Note: the PDK is modified. The flow below ran on ASAP7 with modified .lib files, in which the cells' delays, pin capacitances and power were randomly rescaled. The results are therefore not those of the original ASAP7. The other PDK files (.lef, .gds, wire RC) are unchanged.

[src/rtl/polaris_fetch_if.sv]
// polaris_fetch_if: bundles the I-master bus and the core-side fetch
// interface of polaris_fetch.
//   master modport (fetch unit):
//     bus  : icyc_o, istb_o, iadr_o[AW], isiz_o[2] out; iack_i, idat_i[32] in
//     core : ivalid_o, ir_o[32], ipc_o[AW], jammed_o, perf_fetch_o[32] out;
//            iready_i, redir_i, redir_pc_i[AW] in
//   slave modport: the same signals seen from the bus/core side.
interface polaris_fetch_if #(
  parameter int unsigned AW = 64
);
  logic          icyc_o;
  logic          istb_o;
  logic [AW-1:0] iadr_o;
  logic [1:0]    isiz_o;
  logic          iack_i;
  logic [31:0]   idat_i;
  logic          ivalid_o;
  logic          iready_i;
  logic [31:0]   ir_o;
  logic [AW-1:0] ipc_o;
  logic          redir_i;
  logic [AW-1:0] redir_pc_i;
  logic          jammed_o;
  logic [31:0]   perf_fetch_o;

  modport master (
    output icyc_o, istb_o, iadr_o, isiz_o,
    input  iack_i, idat_i,
    output ivalid_o, ir_o, ipc_o, jammed_o, perf_fetch_o,
    input  iready_i, redir_i, redir_pc_i
  );

  modport slave (
    input  icyc_o, istb_o, iadr_o, isiz_o,
    output iack_i, idat_i,
    input  ivalid_o, ir_o, ipc_o, jammed_o, perf_fetch_o,
    output iready_i, redir_i, redir_pc_i
  );
endinterface

[src/rtl/polaris_fetch.sv]
// polaris_fetch: instruction fetch / prefetch unit.
// Owns the fetch PC, issues single-word reads on the I-master bus and
// buffers up to DEPTH {instruction, PC} pairs in a FIFO for the core.
// A redirect flushes the FIFO, abandons the bus cycle and reloads the PC;
// a misaligned redirect target halts fetch (JAM) until an aligned redirect.
// Ports:
//   clk_i    : clock, rising edge
//   reset_i  : asynchronous active-low reset
//   fetch    : polaris_fetch_if.master (bus + core signals)
// Optional: define POLARIS_FETCH_PERF_EN to build the 32-bit fetched-word
// counter on perf_fetch_o; otherwise perf_fetch_o is tied to 0.
module polaris_fetch #(
  parameter int unsigned   AW           = 64,
  parameter int unsigned   DEPTH        = 4,
  parameter logic [AW-1:0] RESET_VECTOR = {{(AW-8){1'b1}}, 8'h00}
) (
  input  logic            clk_i,
  input  logic            reset_i,
  polaris_fetch_if.master fetch
);

  localparam int unsigned PW = $clog2(DEPTH);
  localparam int unsigned CW = $clog2(DEPTH + 1);

  typedef enum logic [1:0] {
    ST_IDLE,
    ST_REQ,
    ST_JAM
  } state_e;

  state_e        state_q, state_d;
  logic [AW-1:0] fpc_q, fpc_d;
  logic [CW-1:0] cnt_q, cnt_d;
  logic [PW-1:0] wr_q, wr_d;
  logic [PW-1:0] rd_q, rd_d;
  logic [31:0]   ir_mem_q [DEPTH];
  logic [31:0]   ir_mem_d [DEPTH];
  logic [AW-1:0] pc_mem_q [DEPTH];
  logic [AW-1:0] pc_mem_d [DEPTH];

  logic push;
  logic pop;
  logic valid;

  assign valid = (cnt_q != '0);
  // A redirect discards both the acked word and any pop in its cycle.
  assign push  = (state_q == ST_REQ) && fetch.iack_i && !fetch.redir_i;
  assign pop   = valid && fetch.iready_i && !fetch.redir_i;

  always_comb begin
    state_d  = state_q;
    fpc_d    = fpc_q;
    cnt_d    = cnt_q;
    wr_d     = wr_q;
    rd_d     = rd_q;
    ir_mem_d = ir_mem_q;
    pc_mem_d = pc_mem_q;

    if (fetch.redir_i) begin
      cnt_d = '0;
      wr_d  = '0;
      rd_d  = '0;
      fpc_d = fetch.redir_pc_i;
      // Landing in IDLE (not REQ) gives the one dead bus cycle after a flush.
      state_d = (fetch.redir_pc_i[1:0] == 2'b00) ? ST_IDLE : ST_JAM;
    end else begin
      if (push) begin
        ir_mem_d[wr_q] = fetch.idat_i;
        pc_mem_d[wr_q] = fpc_q;
        wr_d           = wr_q + PW'(1);
        fpc_d          = fpc_q + AW'(4);
      end
      if (pop) begin
        rd_d = rd_q + PW'(1);
      end
      cnt_d = cnt_q + CW'(push) - CW'(pop);

      // Occupancy is judged after this cycle's push/pop, so a pop from a
      // full FIFO restarts fetch on the very next cycle.
      unique case (state_q)
        ST_IDLE: if (cnt_d < CW'(DEPTH)) state_d = ST_REQ;
        ST_REQ:  if (push && (cnt_d >= CW'(DEPTH))) state_d = ST_IDLE;
        ST_JAM:  state_d = ST_JAM;
        default: state_d = ST_IDLE;
      endcase
    end
  end

  always_ff @(posedge clk_i or negedge reset_i) begin
    if (!reset_i) begin
      state_q  <= ST_IDLE;
      fpc_q    <= RESET_VECTOR;
      cnt_q    <= '0;
      wr_q     <= '0;
      rd_q     <= '0;
      ir_mem_q <= '{default: '0};
      pc_mem_q <= '{default: '0};
    end else begin
      state_q  <= state_d;
      fpc_q    <= fpc_d;
      cnt_q    <= cnt_d;
      wr_q     <= wr_d;
      rd_q     <= rd_d;
      ir_mem_q <= ir_mem_d;
      pc_mem_q <= pc_mem_d;
    end
  end

  always_comb begin
    fetch.icyc_o   = 1'b0;
    fetch.istb_o   = 1'b0;
    fetch.iadr_o   = '0;
    fetch.isiz_o   = 2'b00;
    fetch.jammed_o = (state_q == ST_JAM);
    fetch.ivalid_o = valid;
    fetch.ir_o     = '0;
    fetch.ipc_o    = '0;
    if (state_q == ST_REQ) begin
      fetch.icyc_o = 1'b1;
      fetch.istb_o = 1'b1;
      fetch.iadr_o = fpc_q;
      fetch.isiz_o = 2'b10;
    end
    // Head is gated so stale entries never show after a flush or drain.
    if (valid) begin
      fetch.ir_o  = ir_mem_q[rd_q];
      fetch.ipc_o = pc_mem_q[rd_q];
    end
  end

`ifdef POLARIS_FETCH_PERF_EN
  logic [31:0] perf_q, perf_d;

  always_comb begin
    perf_d = perf_q;
    if (push) perf_d = perf_q + 32'd1;
  end

  always_ff @(posedge clk_i or negedge reset_i) begin
    if (!reset_i) perf_q <= '0;
    else          perf_q <= perf_d;
  end

  assign fetch.perf_fetch_o = perf_q;
`else
  assign fetch.perf_fetch_o = '0;
`endif

endmodule
[src/flat_wrapper.sv]
// flat-port wrapper written by rule: the top's interface ports become plain ports
module polaris_fetch_flat 
#(
  parameter int unsigned   AW           = 64,
  parameter int unsigned   DEPTH        = 4,
  parameter logic [AW-1:0] RESET_VECTOR = {{(AW-8){1'b1}}, 8'h00}
)
  (clk_i, reset_i, fetch_icyc_o, fetch_istb_o, fetch_iadr_o, fetch_isiz_o, fetch_iack_i, fetch_idat_i, fetch_ivalid_o, fetch_ir_o, fetch_ipc_o, fetch_jammed_o, fetch_perf_fetch_o, fetch_iready_i, fetch_redir_i, fetch_redir_pc_i);
  polaris_fetch_if #(.AW(AW)) fetch_i ();
  input  logic clk_i;
  input  logic reset_i;
  output wire logic [$bits(fetch_i.icyc_o)-1:0] fetch_icyc_o;
  output wire logic [$bits(fetch_i.istb_o)-1:0] fetch_istb_o;
  output wire logic [$bits(fetch_i.iadr_o)-1:0] fetch_iadr_o;
  output wire logic [$bits(fetch_i.isiz_o)-1:0] fetch_isiz_o;
  input wire logic [$bits(fetch_i.iack_i)-1:0] fetch_iack_i;
  input wire logic [$bits(fetch_i.idat_i)-1:0] fetch_idat_i;
  output wire logic [$bits(fetch_i.ivalid_o)-1:0] fetch_ivalid_o;
  output wire logic [$bits(fetch_i.ir_o)-1:0] fetch_ir_o;
  output wire logic [$bits(fetch_i.ipc_o)-1:0] fetch_ipc_o;
  output wire logic [$bits(fetch_i.jammed_o)-1:0] fetch_jammed_o;
  output wire logic [$bits(fetch_i.perf_fetch_o)-1:0] fetch_perf_fetch_o;
  input wire logic [$bits(fetch_i.iready_i)-1:0] fetch_iready_i;
  input wire logic [$bits(fetch_i.redir_i)-1:0] fetch_redir_i;
  input wire logic [$bits(fetch_i.redir_pc_i)-1:0] fetch_redir_pc_i;
  assign fetch_icyc_o = fetch_i.icyc_o;
  assign fetch_istb_o = fetch_i.istb_o;
  assign fetch_iadr_o = fetch_i.iadr_o;
  assign fetch_isiz_o = fetch_i.isiz_o;
  assign fetch_i.iack_i = fetch_iack_i;
  assign fetch_i.idat_i = fetch_idat_i;
  assign fetch_ivalid_o = fetch_i.ivalid_o;
  assign fetch_ir_o = fetch_i.ir_o;
  assign fetch_ipc_o = fetch_i.ipc_o;
  assign fetch_jammed_o = fetch_i.jammed_o;
  assign fetch_perf_fetch_o = fetch_i.perf_fetch_o;
  assign fetch_i.iready_i = fetch_iready_i;
  assign fetch_i.redir_i = fetch_redir_i;
  assign fetch_i.redir_pc_i = fetch_redir_pc_i;
  polaris_fetch #(.AW(AW), .DEPTH(DEPTH), .RESET_VECTOR(RESET_VECTOR)) u_core (.clk_i(clk_i), .reset_i(reset_i), .fetch(fetch_i));
endmodule
[config.mk]
export PLATFORM = asap7
export DESIGN_NAME = polaris_fetch_flat
export DESIGN_NICKNAME = d
export VERILOG_FILES = /design/src/rtl/polaris_fetch_if.sv /design/src/rtl/polaris_fetch.sv /design/src/flat_wrapper.sv
export SDC_FILE = /design/constraint.sdc
export NUM_CORES = 1
export LEC_CHECK = 0
export ABC_AREA = 0
export BUFFER_PORTS_ARGS = -buffer_cell BUFx2_ASAP7_75t_R
export CAP_MARGIN = 15
export CELL_PAD_IN_SITES_DETAIL_PLACEMENT = 1
export CELL_PAD_IN_SITES_GLOBAL_PLACEMENT = 2
export CORE_MARGIN = 1.2
export CORE_UTILIZATION = 30
export CORNER = TC
export CTS_CLUSTER_SIZE = 20
export DETAILED_ROUTE_END_ITERATION = 10
export PLACE_DENSITY_LB_ADDON = 0.1
export SETUP_SLACK_MARGIN = 15.0
export SLEW_MARGIN = 30
export SYNTH_ARGS = -nofsm -noshare
export SYNTH_HDL_FRONTEND = slang
export SYNTH_SLANG_ARGS = --single-unit
export TC_NLDM_LIB_FILES = /design/modified/asap7sc7p5t_AO_RVT_TT_nldm_211120.lib /design/modified/asap7sc7p5t_INVBUF_RVT_TT_nldm_220122.lib /design/modified/asap7sc7p5t_OA_RVT_TT_nldm_211120.lib /design/modified/asap7sc7p5t_SIMPLE_RVT_TT_nldm_211120.lib /design/modified/asap7sc7p5t_SEQ_RVT_TT_nldm_220123.lib
export TNS_END_PERCENT = 50
[constraint.sdc]
# times in ps, capacitances in fF
create_clock -name clk_i -period 470 [get_ports clk_i]
set_input_delay 47 -clock clk_i [delete_from_list [all_inputs] [get_ports clk_i]]
set_output_delay 47 -clock clk_i [all_outputs]
set_load 2 [all_outputs]
[asap7_excerpts/config.mk]
# Excerpt of asap7/config.mk
# The design's config.mk overrides what is set with ?=.
export DONT_USE_CELLS          = *x1p*_ASAP7* *xp*_ASAP7*
export DONT_USE_CELLS          += SDF* ICG*
export IO_PLACER_H             ?= M4
export IO_PLACER_V             ?= M5
export PLACE_DENSITY ?= 0.60
export MIN_ROUTING_LAYER       ?= M2
export MIN_CLK_ROUTING_LAYER   ?= M4
export MAX_ROUTING_LAYER       ?= M7
[asap7_excerpts/tech.lef]
# Excerpt of asap7/lef/asap7_tech_1x_201209.lef
LAYER M1
  TYPE ROUTING ;
  DIRECTION VERTICAL ;
  PITCH 0.036 ;
  WIDTH 0.018 ;
END M1
LAYER M2
  TYPE ROUTING ;
  DIRECTION HORIZONTAL ;
  WIDTH 0.018 ;
  PITCH 0.045 0.036 ;
END M2
LAYER M3
  TYPE ROUTING ;
  DIRECTION VERTICAL ;
  PITCH 0.036 ;
  WIDTH 0.018 ;
END M3
LAYER M4
  TYPE ROUTING ;
  DIRECTION HORIZONTAL ;
  PITCH 0.048 ;
  WIDTH 0.024 ;
END M4
LAYER M5
  TYPE ROUTING ;
  DIRECTION VERTICAL ;
  PITCH 0.048 ;
  WIDTH 0.024 ;
END M5
LAYER M6
  TYPE ROUTING ;
  DIRECTION HORIZONTAL ;
  PITCH 0.064 ;
  WIDTH 0.032 ;
END M6
LAYER M7
  TYPE ROUTING ;
  DIRECTION VERTICAL ;
  PITCH 0.064 ;
  WIDTH 0.032 ;
  TYPE ROUTING ;
  DIRECTION VERTICAL ;
END M7
# Excerpt of asap7/lef/asap7sc7p5t_28_R_1x_220121a.lef
SITE asap7sc7p5t
  CLASS CORE ;
  SIZE 0.054 BY 0.270 ;
END asap7sc7p5t
[asap7_excerpts/setRC.tcl]
# Excerpt of asap7/setRC.tcl
# kohm/um and fF/um, for estimates until the routed wires are extracted.
set_layer_rc -layer M2 -resistance 4.62311E-02 -capacitance 1.84542E-01
set_layer_rc -layer M3 -resistance 3.63251E-02 -capacitance 1.53955E-01
set_layer_rc -layer M4 -resistance 2.03083E-02 -capacitance 1.89434E-01
set_layer_rc -layer M5 -resistance 1.93005E-02 -capacitance 1.71593E-01
set_layer_rc -layer M6 -resistance 1.18619E-02 -capacitance 1.76146E-01
set_layer_rc -layer M7 -resistance 1.25311E-02 -capacitance 1.47030E-01
set_wire_rc -signal -resistance 3.23151E-02 -capacitance 1.73323E-01
set_wire_rc -clock -resistance 5.13971E-02 -capacitance 1.44549E-01
[asap7_excerpts/modified/cells.lib]
/* modified .lib: these are not the original PDK's values */
/* Excerpt of the modified library that the flow read. Cells: for some kinds of gate, the type with
   the most instances after synthesis of the first run. Some cells of the worst setup path after
   layout of the first run are included. Delay tables are given for some arcs of that path, cut to
   the rows and columns near its slews and loads. Of an arc's conditions, only those that set its
   delay on the path are kept. The other tables are samples, cut to their first index points. All
   files have the units and conditions of the first. Everything else is left out. */
/* /design/modified/asap7sc7p5t_AO_RVT_TT_nldm_211120.lib (modified) */
library (asap7sc7p5t_AO_RVT_TT_nldm_211120) {
  delay_model : table_lookup;
  capacitive_load_unit (1,ff);
  leakage_power_unit : "1pW";
  time_unit : "1ps";
  voltage_unit : "1V";
  nom_voltage : 0.7;
  lu_table_template (delay_template_7x7_x1) {
    variable_1 : input_net_transition;
    variable_2 : total_output_net_capacitance;
  }
  cell (AO21x1_ASAP7_75t_R) {
    area : 0.08748;
    leakage_power () {
      value : 154.093;
    }
    pin (Y) {
      direction : output;
      function : "(A1 * A2) + (B)";
      timing () {
        related_pin : "A1";
        timing_sense : positive_unate;
        timing_type : combinational;
        cell_rise (delay_template_7x7_x1) {
          index_1 ("5, 10");
          index_2 ("0.72, 1.44");
          values ( \
            "10.4337, 12.4815", \
            "11.127, 13.1738" \
          );
        }
      }
    }
    pin (A1) {
      direction : input;
      capacitance : 0.589387;
    }
    pin (A2) {
      direction : input;
      capacitance : 0.604221;
    }
    pin (B) {
      direction : input;
      capacitance : 0.604981;
    }
  }
}
/* /design/modified/asap7sc7p5t_INVBUF_RVT_TT_nldm_220122.lib (modified) */
library (asap7sc7p5t_INVBUF_RVT_TT_nldm_211120) {
  lu_table_template (delay_template_7x7_x1) {
    variable_1 : input_net_transition;
    variable_2 : total_output_net_capacitance;
  }
  cell (BUFx10_ASAP7_75t_R) {
    area : 0.20412;
    pin (Y) {
      direction : output;
      function : "A";
      timing () {
        related_pin : "A";
        timing_sense : positive_unate;
        timing_type : combinational;
        cell_fall (delay_template_7x7_x1) {
          index_1 ("20, 40, 80");
          index_2 ("46.08, 92.16");
          values ( \
            "36.1129, 49.2498", \
            "41.9097, 55.0717", \
            "51.3333, 64.5073" \
          );
        }
      }
    }
    pin (A) {
      direction : input;
      capacitance : 1.38798;
    }
  }
  cell (BUFx2_ASAP7_75t_R) {
    area : 0.0729;
    leakage_power () {
      value : 94.1339;
    }
    pin (Y) {
      direction : output;
      function : "A";
    }
    pin (A) {
      direction : input;
      capacitance : 0.614421;
    }
  }
  cell (INVx1_ASAP7_75t_R) {
    area : 0.04374;
    leakage_power () {
      value : 67.5296;
    }
    pin (Y) {
      direction : output;
      function : "!A";
      timing () {
        related_pin : "A";
        timing_sense : negative_unate;
        timing_type : combinational;
        cell_rise (delay_template_7x7_x1) {
          index_1 ("5, 10");
          index_2 ("0.72, 1.44, 2.88");
          values ( \
            "5.24943, 7.47935, 11.8374", \
            "6.61151, 8.82808, 13.1578" \
          );
        }
      }
    }
    pin (A) {
      direction : input;
      capacitance : 0.719116;
    }
  }
}
/* /design/modified/asap7sc7p5t_OA_RVT_TT_nldm_211120.lib (modified) */
library (asap7sc7p5t_OA_RVT_TT_nldm_211120) {
  lu_table_template (delay_template_7x7_x1) {
    variable_1 : input_net_transition;
    variable_2 : total_output_net_capacitance;
  }
  power_lut_template (power_template_7x7_x1) {
    variable_1 : input_transition_time;
    variable_2 : total_output_net_capacitance;
  }
  cell (OA211x2_ASAP7_75t_R) {
    area : 0.11664;
    pin (Y) {
      direction : output;
      function : "(A1 * B * C) + (A2 * B * C)";
      timing () {
        related_pin : "B";
        timing_sense : positive_unate;
        timing_type : combinational;
        when : "(A1 * !A2 * C)";
        cell_rise (delay_template_7x7_x1) {
          index_1 ("20, 40, 80, 160");
          index_2 ("1.44, 2.88");
          values ( \
            "22.3025, 25.3247", \
            "25.7509, 28.7174", \
            "30.6063, 33.7232", \
            "37.4042, 40.6615" \
          );
        }
      }
    }
    pin (A1) {
      direction : input;
      capacitance : 0.444164;
    }
    pin (A2) {
      direction : input;
      capacitance : 0.470386;
    }
    pin (B) {
      direction : input;
      capacitance : 0.358369;
    }
    pin (C) {
      direction : input;
      capacitance : 0.368053;
    }
  }
  cell (OA21x2_ASAP7_75t_R) {
    area : 0.10206;
    leakage_power () {
      value : 241.838;
    }
    pin (Y) {
      direction : output;
      function : "(A1 * B) + (A2 * B)";
      internal_power () {
        related_pin : "B";
        when : "(!A1 * A2)";
        rise_power (power_template_7x7_x1) {
          index_1 ("5, 10, 20");
          index_2 ("1.44, 2.88, 5.76");
          values ( \
            "0.192228, 0.201517, 0.210942", \
            "0.18813, 0.197139, 0.206805", \
            "0.183499, 0.187669, 0.198167" \
          );
        }
      }
    }
    pin (A1) {
      direction : input;
      capacitance : 0.504762;
    }
    pin (A2) {
      direction : input;
      capacitance : 0.532251;
    }
    pin (B) {
      direction : input;
      capacitance : 0.521115;
    }
  }
}
/* /design/modified/asap7sc7p5t_SIMPLE_RVT_TT_nldm_211120.lib (modified) */
library (asap7sc7p5t_SIMPLE_RVT_TT_nldm_211120) {
  lu_table_template (delay_template_7x7_x1) {
    variable_1 : input_net_transition;
    variable_2 : total_output_net_capacitance;
  }
  power_lut_template (power_template_7x7_x1) {
    variable_1 : input_transition_time;
    variable_2 : total_output_net_capacitance;
  }
  cell (AND2x2_ASAP7_75t_R) {
    area : 0.08748;
    leakage_power () {
      value : 173.752;
    }
    pin (Y) {
      direction : output;
      function : "(A * B)";
      timing () {
        related_pin : "A";
        timing_sense : positive_unate;
        timing_type : combinational;
        cell_rise (delay_template_7x7_x1) {
          index_1 ("5, 10");
          index_2 ("1.44, 2.88, 5.76");
          values ( \
            "21.1913, 25.099, 31.8882", \
            "22.5123, 26.4082, 33.2235" \
          );
        }
      }
    }
    pin (A) {
      direction : input;
      capacitance : 0.45916;
    }
    pin (B) {
      direction : input;
      capacitance : 0.500006;
    }
  }
  cell (FAx1_ASAP7_75t_R) {
    area : 0.20412;
    leakage_power () {
      value : 277.968;
    }
    pin (CON) {
      direction : output;
      function : "(!A * !B) + (!A * !CI) + (!B * !CI)";
      timing () {
        related_pin : "A";
        timing_sense : negative_unate;
        timing_type : combinational;
        cell_rise (delay_template_7x7_x1) {
          index_1 ("5, 10");
          index_2 ("0.72, 1.44");
          values ( \
            "14.3777, 18.5953", \
            "15.5753, 19.8332" \
          );
        }
      }
    }
    pin (SN) {
      direction : output;
      function : "(A * B * !CI) + (A * !B * CI) + (!A * B * CI) + (!A * !B * !CI)";
    }
    pin (A) {
      direction : input;
      capacitance : 1.69907;
    }
    pin (B) {
      direction : input;
      capacitance : 1.85694;
    }
    pin (CI) {
      direction : input;
      capacitance : 1.38985;
    }
  }
  cell (NAND2x1_ASAP7_75t_R) {
    area : 0.08748;
    leakage_power () {
      value : 115.869;
    }
    pin (Y) {
      direction : output;
      function : "(!A) + (!B)";
      timing () {
        related_pin : "A";
        timing_sense : negative_unate;
        timing_type : combinational;
        cell_rise (delay_template_7x7_x1) {
          index_1 ("160, 320");
          index_2 ("0.72, 1.44");
          values ( \
            "43.2635, 51.5235", \
            "61.4566, 72.3518" \
          );
        }
      }
      internal_power () {
        related_pin : "B";
        rise_power (power_template_7x7_x1) {
          index_1 ("5, 10");
          index_2 ("0.72, 1.44");
          values ( \
            "0.145421, 0.151206", \
            "0.1397, 0.144233" \
          );
        }
      }
    }
    pin (A) {
      direction : input;
      capacitance : 0.841656;
    }
    pin (B) {
      direction : input;
      capacitance : 0.841781;
    }
  }
  cell (NOR2x1_ASAP7_75t_R) {
    area : 0.08748;
    leakage_power () {
      value : 88.6278;
    }
    pin (Y) {
      direction : output;
      function : "(!A * !B)";
      timing () {
        related_pin : "A";
        timing_sense : negative_unate;
        timing_type : combinational;
        cell_rise (delay_template_7x7_x1) {
          index_1 ("5, 10, 20");
          index_2 ("0.72, 1.44, 2.88");
          values ( \
            "7.21701, 9.39869, 13.6966", \
            "8.38622, 10.5851, 14.9054", \
            "10.2426, 12.6894, 17.0329" \
          );
        }
      }
    }
    pin (A) {
      direction : input;
      capacitance : 1.00136;
    }
    pin (B) {
      direction : input;
      capacitance : 1.01718;
    }
  }
  cell (OR3x1_ASAP7_75t_R) {
    area : 0.08748;
    leakage_power () {
      value : 84.9564;
    }
    pin (Y) {
      direction : output;
      function : "(A) + (B) + (C)";
      timing () {
        related_pin : "A";
        timing_sense : positive_unate;
        timing_type : combinational;
        cell_rise (delay_template_7x7_x1) {
          index_1 ("5, 10, 20");
          index_2 ("0.72, 1.44, 2.88");
          values ( \
            "12.1073, 14.8921, 20.1844", \
            "13.6322, 16.4118, 21.7124", \
            "16.2484, 19.0347, 24.3412" \
          );
        }
      }
    }
    pin (A) {
      direction : input;
      capacitance : 0.473207;
    }
    pin (B) {
      direction : input;
      capacitance : 0.44245;
    }
    pin (C) {
      direction : input;
      capacitance : 0.442678;
    }
  }
  cell (TIEHIx1_ASAP7_75t_R) {
    area : 0.04374;
    leakage_power () {
      value : 0.859296;
    }
    pin (H) {
      direction : output;
      function : "1";
    }
  }
  cell (XNOR2x2_ASAP7_75t_R) {
    area : 0.16038;
    leakage_power () {
      value : 151.384;
    }
    pin (Y) {
      direction : output;
      function : "(A * B) + (!A * !B)";
      timing () {
        related_pin : "A";
        timing_sense : positive_unate;
        timing_type : combinational;
        when : "B";
        cell_rise (delay_template_7x7_x1) {
          index_1 ("5, 10");
          index_2 ("1.44, 2.88, 5.76");
          values ( \
            "22.3441, 26.115, 32.5908", \
            "23.5222, 27.2926, 33.7697" \
          );
        }
      }
    }
    pin (A) {
      direction : input;
      capacitance : 1.00183;
    }
    pin (B) {
      direction : input;
      capacitance : 0.968558;
    }
  }
}
/* /design/modified/asap7sc7p5t_SEQ_RVT_TT_nldm_220123.lib (modified) */
library (asap7sc7p5t_SEQ_RVT_TT_nldm_220123) {
  lu_table_template (delay_template_7x7) {
    variable_1 : input_net_transition;
    variable_2 : total_output_net_capacitance;
  }
  power_lut_template (passive_power_template_7x1) {
    variable_1 : input_transition_time;
  }
  cell (DFFASRHQNx1_ASAP7_75t_R) {
    area : 0.37908;
    leakage_power () {
      value : 242.386;
    }
    pin (QN) {
      direction : output;
      function : "IQN";
      timing () {
        related_pin : "CLK";
        timing_sense : non_unate;
        timing_type : rising_edge;
        cell_fall (delay_template_7x7) {
          index_1 ("10, 20, 40");
          index_2 ("2.88, 5.76, 11.52");
          values ( \
            "55.1563, 65.8996, 83.1952", \
            "57.845, 68.5902, 85.8872", \
            "62.3791, 73.1275, 90.4368" \
          );
        }
      }
    }
    pin (CLK) {
      direction : input;
      capacitance : 0.384206;
      internal_power () {
        when : "(!D * !RESETN * !SETN * !QN)";
        rise_power (passive_power_template_7x1) {
          index_1 ("5, 10");
          values ( \
            "0.18691, 0.184876" \
          );
        }
      }
    }
    pin (D) {
      direction : input;
      capacitance : 0.466194;
    }
    pin (RESETN) {
      direction : input;
      capacitance : 0.614026;
    }
    pin (SETN) {
      direction : input;
      capacitance : 0.895944;
    }
    ff (IQN,IQNN) {
      clear : "!SETN";
      clocked_on : "CLK";
      next_state : "!D";
      preset : "!RESETN";
    }
  }
}
Results with the modified .lib:
==> Word level (Yosys, flattened, before mapping) <==
Cells that the tools add are included.
{ "totals": {"regBits": 457, "in_bits": 101, "output_inout_bits": 198, "word_cells": 73} }
{ "classes": {"add_sub_neg": 5, "magnitude_cmp": 5, "eq_ne": 4, "n_mux": 29, "bitwise_logic": 3, "reduce_logical": 14} }
{ "ops": {"columns": ["operator", "n"], "rows": [
  ["$mux 64", 7],
  ["$bwmux 256", 1],
  ["$bmux 64 s2", 1],
  ["$bwmux 128", 1],
  ["$demux 64 s2", 1],
  ["$mux 32", 4],
  ["$add 64x3->64 const B", 1],
  ["$bmux 32 s2", 1],
  ["$demux 32 s2", 1],
  ["$mux 2", 9],
  ["$ge 3x3->1 const B", 3],
  ["$logic_and 1x1->1", 6],
  ["$not 2->3", 2],
  ["$pmux 2 s3", 1],
  ["$add 2x1->2 const B", 2],
  ["$logic_not 2->1", 2],
  ["$reduce_and 2->1", 2],
  ["$reduce_bool 2->1", 2],
  ["$add 3x1->3", 1],
  ["$lt 3x1->1 const B", 1],
  ["$lt 3x3->1 const B", 1],
  ["$mux 3", 1],
  ["$ne 3x2->1 const B", 1],
  ["$ne 3x3->1 const B", 1],
  ["7 further kinds", 7]
]} }

==> Depth between registers and ports, before layout <==
Gate-level depths: netlist of the first run.
{ "logic_depth": {"ltp_word": 10, "mapped_depth": 11, "depth_no_buf": 8} }

==> Least setup slack after synthesis of the first run <==
Ideal clock, no wire load.
{ "synth_timing": {"path_kind": "input port to flip-flop", "start": "in fetch_redir_i", "end": "reg u_core.state_q[0]", "setup_time_ps": 14.6, "t_arrival_ps": 343.3, "t_required_ps": 455.4, "setup_slack_ps": 112.1, "cell_stages": 11, "path_buffers": 4, "path_cell_list": "INVx1 AND4x1 BUFx2 BUFx2 BUFx2 OAI21x1 FAx1 XNOR2x2 XNOR2x2 OA211x2 BUFx2"} }
{ "synth_via": {"elab_chain_cells": 8, "elab_cells_between_ends": 12, "cone_classes": "add/sub: 2; order compare: 2; eq/ne: 2; mux: 1; reduce/logical: 5"} }
{ "synth_rtl": {"columns": ["element", "line_no", "text"], "rows": [
  ["from (decl)", "flat_wrapper.sv:24", "input wire logic [$bits(fetch_i.redir_i)-1:0] fetch_redir_i;"],
  ["$logic_not 1->1", "polaris_fetch.sv:47, polaris_fetch.sv:48", null],
  ["$logic_and 1x1->1", "polaris_fetch.sv:47", "assign push = (state_q == ST_REQ) && fetch.iack_i && !fetch.redir_i;"],
  ["$add 3x1->3", "polaris_fetch.sv:76", "cnt_d = cnt_q + CW'(push) - CW'(pop);"],
  ["$sub 3x1->3", "polaris_fetch.sv:76", null],
  ["$ge 3x3->1", "polaris_fetch.sv:82", "ST_REQ: if (push && (cnt_d >= CW'(DEPTH))) state_d = ST_IDLE;"],
  ["$logic_and 1x1->1", "polaris_fetch.sv:82", null],
  ["$ne 3x3->1 (no source line)", null, null],
  ["$reduce_and 2->1 (no source line)", null, null],
  ["to (signal assigned)", "polaris_fetch.sv:99", "state_q <= state_d;"],
  ["to (decl)", "polaris_fetch.sv:31", "state_e state_q, state_d;"]
]} }
Several ways; a longest one is shown, not always the timed one.
A chain may end at the register's enable or synchronous reset.

==> Worst setup path after layout of the first run <==
{ "layout_timing": {"start": "reg u_core.rd_q[0]", "end": "out fetch_ipc_o[59]"} }
{ "layout_via": {"elab_chain_cells": 5} }
{ "layout_rtl": {"columns": ["element", "line_no", "text"], "rows": [
  ["from (decl)", "polaris_fetch.sv:35", "logic [PW-1:0] rd_q, rd_d;"],
  ["from (signal assigned)", "polaris_fetch.sv:103", "rd_q <= rd_d;"],
  ["$not 2->3 (implied by the code)", "polaris_fetch.sv:127", "fetch.ipc_o = pc_mem_q[rd_q];"],
  ["$bmux 64 s2", "polaris_fetch.sv:127", null],
  ["$mux 64 (implied by the code) (2 in series)", "polaris_fetch.sv:127", null],
  ["$mux 64", "polaris_fetch.sv:125", "if (valid) begin"],
  ["to (decl)", "flat_wrapper.sv:20", "output wire logic [$bits(fetch_i.ipc_o)-1:0] fetch_ipc_o;"]
]} }
No other way between the ends. The select of a mux whose other input is x is not followed.

==> The excerpt's cells in the synthesized netlist of the first run <==
{ "synth_cell_usage": {"columns": ["cell", "n", "area_um2"], "rows": [
  ["DFFASRHQNx1", 457, 173.240],
  ["NAND2x1", 443, 38.754],
  ["OA21x2", 341, 34.802],
  ["INVx1", 281, 12.291],
  ["BUFx2", 235, 17.132],
  ["OA211x2", 197, 22.978],
  ["AO21x1", 195, 17.059],
  ["NOR2x1", 102, 8.923],
  ["AND2x2", 98, 8.573],
  ["OR3x1", 43, 3.762],
  ["XNOR2x2", 4, 0.642],
  ["FAx1", 1, 0.204],
  ["TIEHIx1", 1, 0.044],
  ["other types (22)", 234, 25.850],
  ["total", 2632, 364.252]
]} }

==> Cell delays on the worst setup path of the routed design of the first run <==
Extracted parasitics: loads include the wires, and delays are computed at the effective capacitance, not at the whole load.
{ "layout_path_start": {"path_kind": "flip-flop to output port", "launch_clock_arrival_ps": 82.4} }
{ "layout_path_arcs": {"columns": ["cell", "pins", "edges", "wire_delay_in_ps", "input_slew_ps", "output_load_fF", "arc_delay_ps"], "rows": [
  ["DFFASRHQNx1", "CLK to QN", "rise to fall", 0.0, 12.9, 11.19, 82.0],
  ["BUFx10", "A to Y", "fall to fall", 2.2, 76.8, 82.45, 42.0],
  ["NAND2x1", "A to Y", "fall to rise", 66.2, 209.6, 0.59, 47.3],
  ["OA211x2", "B to Y", "rise to rise", 0.1, 46.7, 0.65, 24.9],
  ["OA21x2", "A2 to Y", "rise to rise", 0.1, 12.1, 1.36, 16.3],
  ["BUFx2", "A to Y", "rise to rise", 0.2, 11.0, 2.26, 17.4]
]} }
{ "layout_capture": {"t_arrival_ps": 381.4, "t_required_ps": 423.0, "setup_slack_ps": 41.6} }

Results with the modified .lib:
==> out/metrics.yaml, run 1 <==
cts_hold_buf: 233
fin_crit_ps: 428
place_hpwl_um: 7210
nNetsFinal: 3554
status: "complete, no violations"
min_delay_path_depth: 4
syn_to_final_growth_pct: 17.7
avgRoutedWirePerCell_um: 2.99
hold_end: "u_core.ir_mem_q[39]"
ys_warn_count: 1
r2r_cells: 6
post-cts-setup-buffers: 0
skew_ps: 10.6
layout-drive-gt1-share_pct: 36.1
clk_pin_slew_worst_paths_ps: 15
max_slew_margin_pct: 26.5
synth_top_cell_by_area: "DFFASRHQNx1"
fp-row-count: 128
maxCapViolCount: 0
via_per_inst: 7.42
r2r-end: "u_core.fpc_q[63]"
grt_pass1_wl_um: 16400
gp_routability_congestion: 0.556
wirelength_um: 11300
slew_viol_final: 0
cts.repair.resized: 0
final_hold_viol_count: 0
die_area_mm2: 0.00139
critical_path_class: "reg2out"
r2r_slack_ps: 90
synth.cell_area_um2: 364
path_max_fanout: 104
pin_count: 299
end_kind: "primary output"
ant_nets: 0
synth_cell_types: 35
post-route-period-util_pct: 91.1
cts_max_level: 1
cts_tree: "done"
synth_seq_cells: 457
vias: 28000
crit_required_ps: 423
hold_class: "in2reg"
hp-start: "fetch_idat_i[7]"
grt_max_degree: 107
antenna_cells: 0
r2r-start: "u_core.fpc_q[3]"
drt_pass1_iterations: 4
synth_top_area_share_pct: 47.6
gr-total-overflow: 0
start_kind: "flip-flop"
clock-sinks: 457
drc_errors: 0
finalSetupViolCount: 0
cts_buffers: 27
layout.cells.non_filler: 3777
synth-seq-area-share_pct: 47.6
setup.worst_path.start: "u_core.rd_q[0]"
insertion_delay_ps: 87
core_area_mm2: 0.00120
ir_drop_mv: 4.39
fmax_mhz: 2330
dp_cells: 3508
die_w_um: 37.2
crit_arrival_ps: 381
io_buffers: 265
cts_buffer_depth: 3
p_per_area_mw_per_mm2: 8630
synth_area_leaders: "DFFASRHQNx1, NAND2x1, OA21x2, OA211x2, BUFx2"
syn_inst: 2632
synth_ff_type: "DFFASRHQNx1"
avgSynthCellArea_um2: 0.138
async_flop_share_pct: 100
die_h_um: 37.2
totalNegativeSetupSlack_ps: 0
power.leakage_nw: 352
rsz0062_at_grt: "false"
start_util_pct: 30.3
root_buffer: "BUFx8"
drt_iter0_drc: 630
tightest_slew_ps: 235
grtUsageTotal_pct: 9.46
grt_pass1_vias: 25700
area by class of cell:
type / count / area [um2]
Multi-Input combinational cell: 1652 / 161
Fill cell: 7126 / 773
Timing Repair Buffer: 543 / 42.2
Inverter: 281 / 12.3
Clock buffer: 32 / 8.68
Tap cell: 321 / 9.36
Tie cell: 490 / 21.4
Sequential cell: 457 / 173
Clock inverter: 1 / 0.321
worst max-delay path by stage:
| stage | to | slack, ps | cells past startpoint |
|---|---|---|---|
| 2_1_floorplan | u_core.state_q[0] | 112 | 11 |
| 3_3_place_gp | u_core.fpc_q[47] | 90 | 8 |
| 3_5_place_dp | u_core.fpc_q[47] | 88 | 8 |
| 4_1_cts | fetch_ipc_o[42] | 74 | 5 |
| 5_1_grt | fetch_ipc_o[59] | 28 | 5 |
| 6_report | fetch_ipc_o[59] | 42 | 5 |
cells in the final DEF (no fill, tap or decap), types with 18 or more instances in the layout:
| master | count |
|---|---|
| BUFx2 | 503 |
| DFFASRHQNx1 | 457 |
| TIEHIx1 | 457 |
| NAND2x1 | 443 |
| OA21x2 | 341 |
| INVx1 | 279 |
| OA211x2 | 197 |
| AO21x1 | 195 |
| NOR2x1 | 102 |
| AND2x2 | 98 |
| AND3x1 | 63 |
| OR3x1 | 43 |
| TIELOx1 | 33 |
| OR4x1 | 29 |
| AO32x1 | 27 |
| BUFx16f | 24 |
| OR2x2 | 21 |
| AO221x1 | 21 |
| BUFx3 | 21 |
| AOI21x1 | 18 |
cells by family (layout without fill, tap and decap cells):
group	count (synthesis)	after routing	share of synthesized area, %
fa+ha+maj	1	1	0.0560
simple gates	819	819	20.0
buf+inv	521	857	8.22
xor+xnor	6	6	0.264
compound gates	826	826	23.9
other cells	2	490	0.0240
flops	457	457	47.6
cells in the mapped netlist, types with 3 or more instances:
cell type    instances
DFFASRHQNx1        457
NAND2x1            443
OA21x2             341
INVx1              281
BUFx2              235
OA211x2            197
AO21x1             195
NOR2x1             102
AND2x2              98
AND3x1              63
OR3x1               43
OR4x1               29
AO32x1              27
AO221x1             21
OR2x2               21
AOI21x1             18
OR5x1               12
OAI21x1              9
AO222x2              7
AO22x1               5
AND4x1               4
AOI211x1             4
XNOR2x2              4
BUFx3                3
through the flow:
step	cell area [um2]	hold slack (ps)	setup slack [ps]	util (%)	power, W
after detailed placement	402	43.6	88.1	33.5	0.00293
after floorplan	386	25.7	112	-	0.00243
after global routing	429	0.822	28.1	35.7	0.00388
after global placement	402	43.1	89.6	33.4	0.00292
final	429	5.43	41.6	35.7	0.00370
after CTS	428	0.150	74.4	35.6	0.00375
metal layers:
metal / vias up / routed length (um) / track usage, %
M2: 16600 / 4860 / 23.6
M4: 206 / 702 / 1.84
M5: 0 / 253 / 1.32
M7: - / 0 / 0
M6: 0 / 0 / 0
M1: 9887 / - / -
M3: 1282 / 5490 / 19.3
flip-flops by register name, summed over array words and instances, names as in the netlist:
| register | cells |
|---|---|
| u_core.state_q | 2 |
| u_core.pc_mem_q | 256 |
| u_core.wr_q | 2 |
| u_core.fpc_q | 64 |
| u_core.ir_mem_q | 128 |
| u_core.rd_q | 2 |
| u_core.cnt_q | 3 |
critical path, cell delays in order, from the launching register on:
cell	delay [ps]
DFFASRHQNx1	82
BUFx10	42
NAND2x1	47
OA211x2	25
OA21x2	16
BUFx2	17
power breakdown:
| part | switching, W | leakage, nW | internal, W |
|---|---|---|---|
| clock network | 0.000386 | 9.60 | 0.000366 |
| logic | 0.000923 | 277 | 0.00101 |
| registers | 0.000178 | 65.3 | 0.000837 |
Note: power is estimated with default switching activity, not from simulation.
==> run 2, diff against run 1 <==
--- a/config.mk
+++ b/config.mk
@@ -24,2 +24,2 @@
 export TC_NLDM_LIB_FILES = /design/modified/asap7sc7p5t_AO_RVT_TT_nldm_211120.lib /design/modified/asap7sc7p5t_INVBUF_RVT_TT_nldm_220122.lib /design/modified/asap7sc7p5t_OA_RVT_TT_nldm_211120.lib /design/modified/asap7sc7p5t_SIMPLE_RVT_TT_nldm_211120.lib /design/modified/asap7sc7p5t_SEQ_RVT_TT_nldm_220123.lib
-export TNS_END_PERCENT = 50
+export TNS_END_PERCENT = 10
==> constraint.sdc (replaced) <==
# times in ps, capacitances in fF
create_clock -name clk_i -period 470 [get_ports clk_i]
set_input_delay 94 -clock clk_i [delete_from_list [all_inputs] [get_ports clk_i]]
set_output_delay 94 -clock clk_i [all_outputs]
set_load 2 [all_outputs]
Results with the modified .lib:
==> run 2 against run 1 <==
Clock skew rose by 0.27 ps; combinational power barely moved; total power up 0.16%; design area is 3.4% lower; non-clock buffer count fell by 228; highest routed layer unchanged; utilization fell by 1.2 points; critical path type unchanged; largest cell class unchanged; cell count decreased by 5.9%; first-iteration DRC count stayed put; via count down 3.0%; global-route usage decreased by 0.12 points.
==> out/metrics.yaml, run 2 (same netlist as run 1, synthesis figures left out) <==
drt_pass1_iterations: 4  # unchanged
power.leakage_nw: 345  # -2.0%
crit_required_ps: 376  # -47 ps
drc_errors: 0  # unchanged
syn_to_final_growth_pct: 13.7
max_slew_margin_pct: 25.5  # -1.0 points
max_stage_delay_ps: 62  # -20 ps
clock-sinks: 457  # unchanged
nNetsFinal: 3326  # -6.4%
rsz0062_at_grt: "true"
cp_top_family: "buffers and inverters"
cts_buffers: 27  # unchanged
cts_max_level: 1  # unchanged
largest_reg_flops: 256  # unchanged
vias: 27200  # -3.0%
pin_count: 299  # unchanged
reg_top3: "u_core.pc_mem_q (256), u_core.ir_mem_q (128), u_core.fpc_q (64)"
p_per_area_mw_per_mm2: 8940  # +3.7%
final_hold_viol_count: 0  # unchanged
avgRoutedWirePerCell_um: 3.16  # +5.5%
drt-m2-wl_um: 4720  # -2.8%
clk_pin_slew_worst_paths_ps: 14  # about the same
r2r-start: "u_core.fpc_q[3]"
layout.cells.non_filler: 3553  # -5.9%
root_buffer: "BUFx8"
crit_buf_inv: 3  # +1
fmax_mhz: 2190  # -6.2%
power_frac_seq_pct: 27.5  # about the same
layout-drive-gt1-share_pct: 32.2  # -3.9 points
critical_path_class: "reg2out"
wl_m3_um: 5440  # -0.98%
layout_common_cells: "DFFASRHQNx1, TIEHIx1, NAND2x1"
wirelength_um: 11200  # -0.79%
io_buffers: 265  # unchanged
slowest_stage: "DFFASRHQNx1"
skew_ps: 10.9  # +0.265 ps
gr-total-overflow: 0  # unchanged
dp_cells: 3512  # +0.11%
fp-row-count: 128  # unchanged
setup.worst_path.start: "u_core.rd_q[0]"
swShare_pct: 40.4  # +0.19 points
status: "complete, no violations"
die_h_um: 37.2  # unchanged
power.internal_w: 0.00221  # -0.15%
antenna_cells: 0  # unchanged
grt_max_degree: 176  # +64%
finalSetupViolCount: 0  # unchanged
fin_crit_ps: 457  # +28.4 ps
max_flop_register: "u_core.pc_mem_q"
die_w_um: 37.2  # unchanged
p_comb_share_pct: 51.9  # -0.3 points
drt_iter0_drc: 630  # unchanged
cts_buffer_depth: 3  # unchanged
pwr-share-clk_pct: 20.6  # +0.2 points
crit_chain: "BUFx3 > BUFx10 > NAND2x1 > OA211x2 > OA21x2 > BUFx2"
post-route-period-util_pct: 97.2  # +6.0 points
gp_routability_congestion: 0.554  # -0.36%
grt_pass1_wl_um: 16100  # -1.4%
p_switching_w: 0.00150  # +0.63%
m4_length_um: 796  # +13%
tightest_slew_ps: 238  # +3.29 ps
grt_pass1_vias: 25100  # -2.2%
die_area_mm2: 0.00139  # unchanged
slew_viol_final: 0  # unchanged
totalNegativeSetupSlack_ps: 0  # unchanged
start_kind: "flip-flop"
highest_layer: "M5"
start_util_pct: 30.3  # unchanged
ir_drop_mv: 6.49  # +48%
core_area_mm2: 0.00120  # unchanged
crit_arrival_ps: 363  # -19 ps
insertion_delay_ps: 87  # about the same
maxCapViolCount: 0  # unchanged
place_hpwl_um: 7220  # +0.20%
ant_nets: 0  # unchanged
grtUsageTotal_pct: 9.34  # -0.12 points
path_max_fanout: 116  # +12%
cts_tree: "done"
hold_class: "in2async"
via_per_inst: 7.65  # +3.1%
end_kind: "primary output"
## run 2: changes by cell type in the layout (fill, tap and decap cells not counted)
cell / before / now
BUFx10: 2 / 3
NAND2x1: 443 / 427
BUFx6f: 17 / 22
CKINVDCx8: 1 / 0
BUFx4f: 0 / 2
INVx5: 0 / 1
BUFx16f: 24 / 26
NAND2x2: 0 / 16
BUFx2: 503 / 269
## run 2: cell type report
class | count | area (um2)
clock inverter | 1 | 0.102
tie | 490 | 21.4
timing repair buffer | 315 | 26.6
clock buffer | 36 | 9.05
fill | 6864 | 788
multi-input combinational | 1652 | 162
sequential | 457 | 173
inverter | 281 | 12.3
tap | 321 | 9.36
## run 2: power by group through the flow
stage,clock network [W],registers [W],logic (W)
floorplan,0,0.000990,0.00144
global placement,0,0.00103,0.00190
finish,0.000764,0.00102,0.00192
CTS,0.000782,0.00102,0.00191
detailed placement,0,0.00103,0.00191
global route,0.000815,0.00103,0.00204
## run 2: final timing paths
path,slack [ps],depth (start not counted),endpoint
hold / removal,10,1,u_core.ir_mem_q[122]
hold reg to reg,43,1,u_core.pc_mem_q[64]
setup reg to reg,91,6,u_core.fpc_q[63]
max in group asynchronous,268,2,u_core.fpc_q[9]
setup / recovery,13,6,fetch_ipc_o[8]
min in group clk_i,23,2,u_core.fpc_q[8]
## run 2: what timing repair did
item                                    4_1_cts  5_1_grt
hold buffers                                  0        0
endpoints found under the hold margin         0        0
setup buffers                                 0        1
resized for setup                             0       16
endpoints found under the setup margin        0       22
## run 2: routing by layer
| layer | global-route usage, % | vias to the layer above |
|---|---|---|
| M1 | - | 9435 |
| M3 | 19.1 | 1298 |
| M2 | 22.8 | 16200 |
| M6 | 0 | 0 |
| M5 | 1.50 | 0 |
| M7 | 0 | - |
| M4 | 2.09 | 215 |
## run 2: metrics by stage
stage                     setup slack (ps)  cell area, um2  hold WS (ps)  utilization, %  power (W)
after floorplan                       65.1             386          42.0               -    0.00243
after global placement                73.6             403          43.1            33.5    0.00292
after detailed placement              68.4             403          43.6            33.5    0.00293
after CTS                             35.3             412          5.88            34.3    0.00371
after global routing                  5.59             414          4.91            34.4    0.00388
final                                 13.2             414          10.5            34.4    0.00370
## run 2: worst register-to-register path, delay by kind of cell, from the launching register on
kind            cells  stage delay, ps
flops               1              72
simple gates        5             274
compound gates      1              23
==> run 3, diff against run 2 <==
GPL_TIMING_DRIVEN = 0   (was not set)
Results with the modified .lib:
==> run 3 against run 2 <==
Via count is 7.5% higher; critical path depth is 1 higher; highest routed layer unchanged; non-clock buffer count is 199 higher; total power is 2.4% higher; sequential share of layout area is 1.2 points lower; critical endpoint is now fetch_ipc_o[7]; sequential power hardly changed; critical path type unchanged.
==> out/metrics.yaml, run 3 (same netlist as run 1, synthesis figures left out) <==
gr-total-overflow: 0  # unchanged
rsz0062_at_grt: "false"
final_common_cell: "BUFx2"
via_per_inst: 7.79  # +1.9%
fmax_mhz: 2300  # +5.0%
power.leakage_nw: 355  # +3.0%
r2r_cells: 10  # +4
cts_tree: "done"
dp_cells: 3712  # +5.7%
layout.cells.non_filler: 3747  # +5.5%
drc_errors: 0  # unchanged
finalSetupViolCount: 0  # unchanged
r2r-start: "u_core.state_q[1]"
insertion_delay_ps: 88  # about the same
multiInputGateArea_um2: 161  # -0.50%
post-route-period-util_pct: 92.6  # -4.6 points
seq_area_um2: 173  # unchanged
vias: 29200  # +7.5%
core_area_mm2: 0.00120  # unchanged
nNetsFinal: 3525  # +6.0%
cts_buffers: 27  # unchanged
max_slew_margin_pct: 17.2  # -8.2 points
power.internal_w: 0.00222  # +0.67%
p_comb_share_pct: 53.5  # +1.6 points
die_w_um: 37.2  # unchanged
pwr-share-clk_pct: 19.9  # -0.7 points
place_hpwl_um: 9580  # +33%
crit_end: "fetch_ipc_o[7]"
clk_pin_slew_worst_paths_ps: 14  # about the same
slew_viol_final: 0  # unchanged
totalNegativeSetupSlack_ps: 0  # unchanged
end_kind: "primary output"
p_switching_w: 0.00157  # +4.9%
io_buffers: 265  # unchanged
grt_max_degree: 89  # -49%
fin_crit_ps: 435  # -21.7 ps
setup.worst_path.start: "u_core.rd_q[0]"
antenna_cells: 0  # unchanged
power_frac_seq_pct: 26.6  # -0.9 points
setup_ws_ps: 34.9  # +21.7 ps
skew_ps: 11.3  # +0.420 ps
status: "complete, no violations"
cts_max_level: 1  # unchanged
fillCellCount: 7137  # +4.0%
drt_iter0_drc: 571  # -9.4%
syn_to_final_growth_pct: 17.1
final_util_pct: 35.5  # +1.0 points
start_util_pct: 30.3  # unchanged
tightest_slew_ps: 265  # +26.4 ps
layout_common_cells: "BUFx2, DFFASRHQNx1, TIEHIx1"
gp_routability_congestion: 0.579  # +4.5%
cts_buffer_depth: 3  # unchanged
critical_path_class: "reg2out"
hold_class: "in2async"
grt_pass1_wl_um: 18100  # +12%
ant_nets: 0  # unchanged
max_flop_register: "u_core.pc_mem_q"
grt_pass1_vias: 26000  # +3.6%
r2r_slack_ps: 50  # -41 ps
crit_required_ps: 376  # about the same
reg_top3: "u_core.pc_mem_q (256), u_core.ir_mem_q (128), u_core.fpc_q (64)"
maxCapViolCount: 0  # unchanged
start_kind: "flip-flop"
pin_count: 299  # unchanged
swShare_pct: 41.4  # +0.99 points
die_area_mm2: 0.00139  # unchanged
wirelength_um: 13000  # +16%
root_buffer: "BUFx8"
grtUsageTotal_pct: 10.8  # +1.5 points
clock-sinks: 457  # unchanged
drt_pass1_iterations: 4  # unchanged
final_hold_viol_count: 0  # unchanged
path_max_fanout: 10  # -91%
power_w: 0.00379  # +2.4%
largest_reg_flops: 256  # unchanged
die_h_um: 37.2  # unchanged
ir_drop_mv: 3.22  # -50%
place_ws_ps: -25.5  # -93.9 ps
fp-row-count: 128  # unchanged
crit_arrival_ps: 341  # -22 ps
p_per_area_mw_per_mm2: 8890  # -0.61%
r2r-end: "u_core.state_q[0]"
layout-drive-gt1-share_pct: 35.6  # +3.4 points
avgRoutedWirePerCell_um: 3.47  # +9.9%
[run 3: power by group through the flow]
stage          clock [W]  sequential (W)  combinational [W]
2_1_floorplan          0        0.000990            0.00144
3_3_place_gp           0         0.00102            0.00202
3_5_place_dp           0         0.00102            0.00204
4_1_cts         0.000767         0.00101            0.00205
5_1_grt         0.000800         0.00102            0.00213
6_report        0.000754         0.00101            0.00203
[run 3: critical path: stages, from the launching register on]
cell	delay (ps)
DFFASRHQNx1	43
BUFx2	27
BUFx2	48
BUFx2	48
NAND2x1	14
OA211x2	26
OA21x2	21
BUFx2	20
[run 3: what timing repair did]
action                                  CTS  global route
endpoints found under the setup margin   40            34
endpoints found under the hold margin     6             0
gates resized for setup                   2             1
pin swaps                                 0             1
hold buffers                              1             0
setup buffers                             0             2
[run 3: how the worst min path moves through the flow]
| stage | endpoint | slack, ps | cells past startpoint | from |
|---|---|---|---|---|
| 2_1_floorplan | u_core.pc_mem_q[195] | 42 | 1 | u_core.pc_mem_q[195] |
| 4_1_cts | u_core.fpc_q[1] | 12 | 2 | fetch_redir_pc_i[1] |
| 3_3_place_gp | u_core.pc_mem_q[67] | 43 | 1 | u_core.pc_mem_q[67] |
| 3_5_place_dp | u_core.pc_mem_q[248] | 43 | 1 | u_core.pc_mem_q[248] |
| 6_report | u_core.ir_mem_q[26] | 20 | 2 | reset_i |
| 5_1_grt | u_core.ir_mem_q[26] | 14 | 2 | reset_i |
[run 3: cell type report]
cell class              count  share of cell area (%)
tie cells                 490                    5.03
plain buffers             240                    4.14
clock inverters             2                  0.0923
inverters                 281                    2.89
multi-input cells        1652                    37.8
clock buffers              30                    2.02
flip-flops and latches    457                    40.6
well taps                 321                    2.20
repair buffers            274                    5.23
[run 3: metal layers]
metal | global-route usage, % | routed length [um] | up-vias
M1 | - | - | 9827
M2 | 26.6 | 5410 | 17600
M3 | 22.7 | 6430 | 1620
M4 | 2.02 | 940 | 207
M5 | 1.24 | 213 | 0
M6 | 0 | 0 | 0
M7 | 0 | 0 | -
[run 3: metrics by stage]
step	hold slack [ps]	area, um2
2_1_floorplan	42.0	386
3_3_place_gp	43.3	414
3_5_place_dp	43.4	417
4_1_cts	12.0	426
5_1_grt	14.3	426
6_report	20.0	426
